--- src/rtl/gmm_pkg.sv ---
// rtl/gmm_pkg.sv - shared GMM types, ROM record layout, FSM states and score saturation
package gmm_pkg;

   typedef logic signed [15:0] num;

   // Default component count; also sizes the ROM record, so a scorer may use fewer.
   localparam int N_COMPONENTS_DEF = 25;
   localparam int COMP_W           = $clog2(N_COMPONENTS_DEF);
   localparam int ACC_W            = 48;

   typedef struct packed {
      num                                k;
      logic [N_COMPONENTS_DEF-1:0][15:0] omegas;
      num   [N_COMPONENTS_DEF-1:0]       means;
   } senone_data;

   typedef enum logic [1:0] {
      S_IDLE,
      S_LOAD,
      S_ACCUM,
      S_FINISH
   } state_t;

   localparam logic signed [ACC_W+1:0] SAT_MAX = 50'sd32767;
   localparam logic signed [ACC_W+1:0] SAT_MIN = -50'sd32768;

   // Clamp a wide signed margin into the 16-bit score range.
   function automatic num sat16(input logic signed [ACC_W+1:0] v);
      num r;
      if (v > SAT_MAX)
         r = 16'h7FFF;
      else if (v < SAT_MIN)
         r = 16'h8000;
      else
         r = v[15:0];
      return r;
   endfunction

endpackage

--- src/rtl/gmm_term.sv ---
// rtl/gmm_term.sv - one weighted squared-distance term: ((x-mean)^2 >> SQ_SHIFT) * omega
module gmm_term
   import gmm_pkg::*;
#(
   parameter int SQ_SHIFT = 16
) (
   input  num               i_x,
   input  num               i_mean,
   input  logic [15:0]      i_omega,
   output logic [ACC_W-1:0] o_term
);

   logic signed [16:0] w_diff;
   logic signed [33:0] w_sq;
   logic [33:0]        w_sq_shr;

   // Difference needs 17 bits so full-scale inputs cannot wrap; its square is never negative.
   assign w_diff   = {i_x[15], i_x} - {i_mean[15], i_mean};
   assign w_sq     = w_diff * w_diff;
   assign w_sq_shr = $unsigned(w_sq) >> SQ_SHIFT;
   assign o_term   = ACC_W'(w_sq_shr) * ACC_W'(i_omega);

endmodule

--- src/rtl/senone_scorer.sv ---
// rtl/senone_scorer.sv - sweeps senone ROM per frame and emits saturated scores; optional BEST_SENONE_EN adds best tracking
module senone_scorer
   import gmm_pkg::*;
#(
   parameter int N_COMPONENTS = N_COMPONENTS_DEF,
   parameter int N_SENONES    = 12,
   parameter int SQ_SHIFT     = 16,
   parameter int SCALE_SHIFT  = 0
) (
   input  logic                      clk,
   input  logic                      nReset,
   input  logic                      start,
   input  logic [N_COMPONENTS*16-1:0] feature,
   output logic                      busy,
   output logic [4:0]                senone_index,
   input  senone_data                senone,
   output logic                      score_valid,
   output num                        score,
   output logic [4:0]                score_index,
   output logic                      done
`ifdef BEST_SENONE_EN
   ,
   output num                        best_score,
   output logic [4:0]                best_index
`endif
);

   state_t                     r_state, w_next;
   num [N_COMPONENTS_DEF-1:0]  r_feat, w_feat_in;
   senone_data                 r_sen;
   logic [COMP_W-1:0]          r_comp;
   logic [ACC_W-1:0]           r_acc, r_term, w_term, w_acc_total, w_acc_scaled;
   logic signed [ACC_W+1:0]    w_margin;
   num                         w_score, r_score;
   logic                       w_last_comp, w_last_senone;
   logic                       r_busy, r_valid, r_done;
   logic [4:0]                 r_idx, r_score_idx;

   // Unused component slots of the latched frame read as zero.
   for (genvar g = 0; g < N_COMPONENTS_DEF; g++) begin : g_feat
      if (g < N_COMPONENTS) begin : g_used
         assign w_feat_in[g] = feature[g*16 +: 16];
      end else begin : g_unused
         assign w_feat_in[g] = '0;
      end
   end

   gmm_term #(
      .SQ_SHIFT (SQ_SHIFT)
   ) u_term (
      .i_x     (r_feat[r_comp]),
      .i_mean  (r_sen.means[r_comp]),
      .i_omega (r_sen.omegas[r_comp]),
      .o_term  (w_term)
   );

   assign w_last_comp   = (r_comp == COMP_W'(N_COMPONENTS - 1));
   assign w_last_senone = (r_idx == 5'(N_SENONES - 1));

   // The last term is still in r_term when FINISH computes the score.
   assign w_acc_total  = r_acc + r_term;
   assign w_acc_scaled = w_acc_total >> SCALE_SHIFT;
   assign w_margin     = {{(ACC_W-14){r_sen.k[15]}}, r_sen.k} - {2'b00, w_acc_scaled};
   assign w_score      = sat16(w_margin);

   // State register.
   always_ff @(posedge clk or negedge nReset) begin
      if (!nReset)
         r_state <= S_IDLE;
      else
         r_state <= w_next;
   end

   // Next-state decode.
   always_comb begin
      w_next = r_state;
      unique case (r_state)
         S_IDLE:   if (start) w_next = S_LOAD;
         S_LOAD:   w_next = S_ACCUM;
         S_ACCUM:  if (w_last_comp) w_next = S_FINISH;
         S_FINISH: w_next = w_last_senone ? S_IDLE : S_LOAD;
         default:  w_next = S_IDLE;
      endcase
   end

   // Datapath and registered outputs, sequenced by the current state.
   always_ff @(posedge clk or negedge nReset) begin
      if (!nReset) begin
         r_feat      <= '0;
         r_sen       <= '0;
         r_comp      <= '0;
         r_acc       <= '0;
         r_term      <= '0;
         r_busy      <= 1'b0;
         r_idx       <= '0;
         r_valid     <= 1'b0;
         r_done      <= 1'b0;
         r_score     <= '0;
         r_score_idx <= '0;
      end else begin
         r_valid <= 1'b0;
         r_done  <= 1'b0;
         unique case (r_state)
            S_IDLE: begin
               if (start) begin
                  r_feat <= w_feat_in;
                  r_idx  <= '0;
                  r_busy <= 1'b1;
               end
            end
            S_LOAD: begin
               r_sen  <= senone;
               r_acc  <= '0;
               r_term <= '0;
               r_comp <= '0;
            end
            S_ACCUM: begin
               r_term <= w_term;
               r_acc  <= r_acc + r_term;
               if (!w_last_comp) r_comp <= r_comp + 1'b1;
            end
            S_FINISH: begin
               r_valid     <= 1'b1;
               r_score     <= w_score;
               r_score_idx <= r_idx;
               if (w_last_senone) begin
                  r_done <= 1'b1;
                  r_busy <= 1'b0;
               end else begin
                  r_idx <= r_idx + 1'b1;
               end
            end
            default: ;
         endcase
      end
   end

`ifdef BEST_SENONE_EN
   num         r_best_score;
   logic [4:0] r_best_idx;

   // Running maximum over the frame; strict compare keeps the lowest index on ties.
   always_ff @(posedge clk or negedge nReset) begin
      if (!nReset) begin
         r_best_score <= '0;
         r_best_idx   <= '0;
      end else if (r_state == S_IDLE && start) begin
         r_best_score <= 16'sh8000;
         r_best_idx   <= '0;
      end else if (r_state == S_FINISH && w_score > r_best_score) begin
         r_best_score <= w_score;
         r_best_idx   <= r_idx;
      end
   end

   assign best_score = r_best_score;
   assign best_index = r_best_idx;
`endif

   assign busy         = r_busy;
   assign senone_index = r_idx;
   assign score_valid  = r_valid;
   assign score        = r_score;
   assign score_index  = r_score_idx;
   assign done         = r_done;

endmodule

--- config.mk ---
export PLATFORM = ihp-sg13g2
export DESIGN_NAME = senone_scorer
export DESIGN_NICKNAME = d
export VERILOG_FILES = /design/src/rtl/gmm_pkg.sv /design/src/rtl/gmm_term.sv /design/src/rtl/senone_scorer.sv
export SDC_FILE = /design/constraint.sdc
export NUM_CORES = 2
export LEC_CHECK = 0
export BUFFER_PORTS_ARGS = -buffer_cell sg13g2_buf_4
export CAP_MARGIN = 20
export CORE_MARGIN = 35
export CORE_UTILIZATION = 47
export CTS_CLUSTER_DIAMETER = 120
export DETAILED_ROUTE_END_ITERATION = 16
export HOLD_SLACK_MARGIN = 0.12
export PLACE_DENSITY = 0.71
export SYNTH_ARGS = -nofsm -noshare
export SYNTH_HDL_FRONTEND = slang
export SYNTH_SLANG_ARGS = --single-unit
--- constraint.sdc ---
create_clock -name clk -period 16 [get_ports clk]
set_clock_uncertainty 0.05 [all_clocks]
set_input_delay 3.2 -clock clk [delete_from_list [all_inputs] [get_ports clk]]
set_output_delay 3.2 -clock clk [all_outputs]
set_load 0.01 [all_outputs]
=== Word level (Yosys, flattened, before mapping) ===
Index checks and enable logic that the tools add are counted.

* $add $sub $neg: 5
* Multipliers: 2
* Magnitude comparators: 3
* Equality and inequality tests: 10
* Mux-type cells: 25
* Reduce and logical (&&, ||, !) cells: 8

{| class="wikitable"
|+ Operators by type and width
! kind !! count
|-
| binary-select mux 16 bit (select 5 bit) || 3
|-
| case mux 48 bit (2 select lines) || 2
|-
| 2-to-1 mux 16 bit || 5
|-
| > comparator 50 x 16 -> 1 bit (second input constant) || 1
|-
| < comparator 50 x 16 -> 1 bit (second input constant) || 1
|-
| subtractor 16 x 49 -> 50 bit || 1
|-
| adder 48 bit || 1
|-
| multiplier 17 x 17 -> 34 bit || 1
|-
| multiplier 18 x 16 -> 34 bit || 1
|-
| case mux 5 bit (2 select lines) || 2
|-
| subtractor 16 x 16 -> 17 bit || 1
|-
| 2-to-1 mux 5 bit || 3
|-
| adder 5 x 1 -> 5 bit (second input constant) || 2
|-
| != test 2 bit (second input constant) || 5
|-
| case mux 2 bit (4 select lines) || 1
|-
| < comparator 5 x 6 -> 1 bit (second input constant) || 1
|-
| 2-to-1 mux 1 bit || 6
|-
| AND reduction 2 bit || 3
|-
| AND reduction 3 bit || 2
|-
| == test 5 x 4 -> 1 bit (second input constant) || 1
|-
| == test 5 bit (second input constant) || 1
|-
| == test 2 bit (second input constant) || 2
|-
| 2-to-1 mux 2 bit || 2
|-
| nonzero test 2 bit || 2
|-
| 3 further kinds || 3
|}

* Register bits: 1348
* Bits of input ports: 1219
* Word-level logic and storage cells: 139

=== Longest topological paths before layout ===
* Depth after elaboration: 6
* Depth in mapped cells: 88

=== Hierarchy ===
Synthesis repeated with hierarchy kept, for this count alone.

* Cells, all modules: 10967
* Area total of the unflattened synthesis: 179904.1 um^2

{| class="wikitable"
|+ By module, submodules not included
! module !! instances !! cells each !! area an instance (um^2)
|-
| senone_scorer || 1 || 5228 || 122665.3
|-
| gmm_term || 1 || 5739 || 57238.8
|}

=== Least setup slack after synthesis ===
OpenSTA, ideal clock, no wires.

* Path type: flip-flop to flip-flop
* Start point: register r_comp[0]
* End point: register r_term[29]
* Library setup time: 128 ps
* Arrival: 8639 ps
* Required time: 15822 ps
* Path slack: 7183 ps
* Stages on the path, launching flop included: 79
* Path buffers: 21
* Clock period less this slack: 8817 ps
* Path through: dfrbpq_1 -> buf_16 -> buf_16 -> mux4_1 -> mux2_1 -> a22oi_1 -> and3_1 -> buf_2 -> a221oi_1 -> buf_4 -> or4_1 -> a221oi_1 -> buf_4 -> a221oi_1 -> buf_8 -> or3_1 -> buf_8 -> a21o_1 -> [43 not listed] -> a21oi_2 -> nand2_1 -> a21oi_1 -> o21ai_1 -> a21o_1 -> buf_4 -> a21o_1 -> buf_4 -> o21ai_1 -> and4_1 -> buf_4 -> o21ai_1 -> nand3_1 -> nand4_1 -> nand3_1 -> nand3_1 -> xnor2_1 -> o21ai_1

* Cells in the longest elaborated chain, start to end: 6
* Elaborated cells on any way between the ends: 10

{| class="wikitable"
|+ RTL lines
! element !! RTL line !! RTL
|-
| start, declared || senone_scorer.sv:31 || <nowiki>logic [COMP_W-1:0] r_comp;</nowiki>
|-
| start signal, assigned || senone_scorer.sv:120 || <nowiki>if (!w_last_comp) r_comp <= r_comp + 1'b1;</nowiki>
|-
| binary-select mux 16 bit (select 5 bit), on equally long branches || senone_scorer.sv:51, senone_scorer.sv:52 ||
|-
| 2-to-1 mux 16 bit, on equally long branches || senone_scorer.sv:51, senone_scorer.sv:52 ||
|-
| subtractor 16 x 16 -> 17 bit || gmm_term.sv:18 || <nowiki>assign w_diff = {i_x[15], i_x} - {i_mean[15], i_mean};</nowiki>
|-
| multiplier 17 x 17 -> 34 bit || gmm_term.sv:19 || <nowiki>assign w_sq = w_diff * w_diff;</nowiki>
|-
| multiplier 18 x 16 -> 34 bit (*) || gmm_term.sv:21 || <nowiki>assign o_term = ACC_W'(w_sq_shr) * ACC_W'(i_omega);</nowiki>
|-
| case mux 48 bit (2 select lines) (*) || senone_scorer.sv:103 || <nowiki>unique case (r_state)</nowiki>
|-
| end signal, assigned || senone_scorer.sv:118 || <nowiki>r_term <= w_term;</nowiki>
|-
| end, declared || senone_scorer.sv:32 || <nowiki>logic [ACC_W-1:0] r_acc, r_term, w_term, w_acc_total, w_acc_scaled;</nowiki>
|}

Every way passes the cells marked *; elsewhere a longest branch is shown, timed or not. The select of a mux whose other input is x is not followed.
A chain may end at the register's enable or synchronous reset.

=== Final worst setup path ===
* Start point: register r_comp[2]
* End point: register r_term[29]

The elaborated chain is that of the path after synthesis.

==> flow_summary_export.csv <==
group,metric,value,unit
run_status,status,"complete, but fails checks",
run_status,failed_checks,"fanout limit",
timing,worstMarginPinSlew,1.13,ns
worst_hold_path,hold_class,"reg -> reg",
grt,grt-ovfl-total,0,
placed_design,place_congestion,0.646,
drt,drtIter0Drc,6679,
timing,slew_viol_final,0,
drt,routed_via_density,7.28,
placed_design,portBuffers,1247,
worst_setup_path,worstPathMaxFanout,8,
timing,finalHoldViolCount,0,
grt,grt_pass1_vias,83200,
worst_setup_path,r2r_end,"r_term[29]",
yosys,synth_warnings,1,
worst_setup_path,critPathSlowestCell,"nor4_1",
yosys,syn_area,176000,um^2
yosys,synthSimpleGateAreaFrac,15.4,%
timing,setup_violations,0,
final_layout,area_growth,12.5,%
yosys,synth_seq_cells,1333,
drt,num_vias,84700,
clock_network,cts_tree,"built",
timing,hold_ws,0.238,ns
run,drv_cap,0,
worst_setup_path,ff2ff_path_depth,63,
yosys,synth_xor_xnor_area_share,7.94,%
yosys,synth_comb_area_leader,"multiplexers",
yosys,synth.mux.area_fraction,20.5,%
clock_network,htreeDepth,5,
worst_setup_path,critPathRequiredTime,16.28,ns
clock_network,cts_resized,0,
grt,grt_max_degree,17,
die,initial_core_util,47.3,%
die,die_h,682,um
drt,firstDrtPassIters,5,
die,coreArea,372000,um^2
clock_network,clockRootBuffer,"buf_16",
die,dieArea,464000,um^2
yosys,ys_seq_area_share,37.2,%
die,die_w,682,um
worst_setup_path,endpoint_kind,"flip-flop",
die,io_pins,1248,
yosys,synth_cell_types,42,
worst_setup_path,crit_type,"reg -> reg",
placed_design,dp_hpwl,441,mm
worst_setup_path,crit_path_start_kind,"flip-flop",
worst_setup_path,crit_path_start,"r_comp[2]",
drt,route.detailed.drc,0,
clock_network,ctsHoldBuffers,0,
grt,grt_pass1_wl,718,mm
clock_network,clock_latency,0.47,ns
worst_setup_path,endpoint,"r_term[29]",
clock_network,cts_buffers,218,
timing,slew_headroom,55.0,%
worst_setup_path,r2r_start,"r_comp[2]",
clock_network,clkTransAtPathRegs,0.03,ns
yosys,synth_fp_nets,11700,
die,fp-row-count,161,
die,taps,0,
drt,totalWireLength,519,mm
final_layout,nets,12800,
worst_setup_path,arrival,13.74,ns
yosys,synth_compound_area_share,10.6,%
timing,period_minus_slack,13.46,ns
timing,drv_fanout,1,
yosys,avgSynthCellArea,16.8,um^2
timing,period_share,84.1,%
drt,ant_nets,0,
timing,max_freq,74.3,MHz
final_layout,drive_above_1_share,13.5,%
grt,grt.total_usage,13.7,%
yosys,netlist_instances,10500,
final_layout,diodes,0,
clock_network,postCtsSetupBuffers,0,
timing,rsz0062_at_grt,"false",
worst_setup_path,max_stage_delay,0.95,ns
worst_setup_path,r2r_setup_slack,2.54,ns
final_layout,fill_cells,19600,
yosys,ys.flop_type,"dfrbpq_1",
clock_network,cts.path.max_buffers,4,
drt,drt-wirelength-per-cell,44.6,um
grt,grt_antenna_before_repair,1,
clock_network,clock_sinks,1333,
timing,setup_tns,0,ns
==> how the worst min path moves through the flow <==
| stage | startpoint | endpoint | slack, ns | cells after the start |
|---|---|---|---|---|
| 2_1_floorplan | r_acc[20] | r_acc[20] | 0.23 | 2 |
| 5_1_grt | score_index[3] | score_index[3] | 0.27 | 2 |
| 3_3_place_gp | score_index[3] | score_index[3] | 0.23 | 2 |
| 6_report | score_index[4] | score_index[4] | 0.24 | 2 |
| 4_1_cts | score_index[4] | score_index[4] | 0.24 | 2 |
| 3_5_place_dp | score_index[4] | score_index[4] | 0.24 | 2 |
==> sequential cells by signal (all words and copies together) (netlist names) <==
signal	cells
score_valid	1
score_index	5
score	16
r_feat	400
r_state	2
r_acc	48
done	1
busy	1
r_sen	816
r_comp	5
senone_index	5
r_term	33
==> cell type report <==
type	instances	area (um^2)	area share (%)
repair buffers	2207	25100	12.7
inverters	243	1340	0.679
clock buffers	230	10400	5.26
flip-flops and latches	1333	65300	33.0
clock inverters	4	23.6	0.0119
multi-input cells	7624	95700	48.4
==> cell usage after synthesis (all sizes together), types with 166 or more instances <==
cell type	instances	area [um^2]
mux4	225	8570
o21ai	698	6330
a21o	199	2530
a21oi	583	5410
nand2b	185	1700
inv	243	1340
xnor2	737	10700
xor2	224	3250
a221oi	171	2480
and2	192	1740
mux2	1518	27500
nor3	212	2030
nand3	257	2330
nor2	891	6520
buf	1292	13500
a22oi	166	1800
dfrbpq	1333	65300
nand2	723	5270
==> worst max-delay path: cells and delay by family (launching register included) <==
family                    cells  cell delay, ns
buffers and inverters         7            2.06
AOI/OAI and AO/OA            17            2.72
muxes                         2            0.46
DFF                           1            0.32
xor gates and xnor gates     10            2.11
and+or+nand+nor              27            5.60
==> per-layer routing <==
layer / up-vias / wire length, um / GRT usage (%)
Metal5: - / 2480 / 0.115
Metal2: 40800 / 246000 / 31.7
Metal4: 165 / 31300 / 0.776
Metal1: 39800 / - / -
Metal3: 3972 / 239000 / 23.1
==> stage by stage <==
step / area (um^2) / worst slack [ns] / std cells / util (%)
finish: 198000 / 2.54 / 11600 / 53.2
global route: 198000 / 1.68 / 11600 / 53.2
CTS: 198000 / 2.70 / 11600 / 53.2
detailed placement: 187000 / 2.84 / 11400 / 50.4
global placement: 187000 / 3.20 / 11400 / 50.4
floorplan: 176000 / 7.18 / 10500 / -
==> cells in the final DEF, fill, tap and decap left out, types with 2 or more instances in the layout <==
master,instances
a21o_1,197
a21o_2,2
a21oi_1,561
a21oi_2,22
a221oi_1,171
a22oi_1,166
and2_1,192
and3_1,63
and4_1,43
buf_1,959
buf_16,229
buf_4,1247
dfrbpq_1,1333
inv_1,237
inv_2,9
mux2_1,1518
mux4_1,225
nand2_1,716
nand2_2,7
nand2b_1,181
nand2b_2,4
nand3_1,257
nand3b_1,40
nand4_1,110
nor2_1,875
nor2_2,16
nor2b_1,86
nor3_1,197
nor3_2,15
nor4_1,81
nor4_2,21
o21ai_1,698
or2_1,114
or3_1,49
or4_1,34
xnor2_1,737
xor2_1,224
==> kinds of logic (layout without fill, tap and decap cells) <==
logic type,count (synthesis),count (layout)
and+or+nand+nor,3103,3103
muxes,1743,1743
buffers and inverters,1535,2684
xor gates and xnor gates,961,961
DFF,1333,1333
AOI/OAI and AO/OA,1817,1817
Power is not shown: default switching activity piles up to over one toggle a cycle in this logic, so the estimate is an artifact.
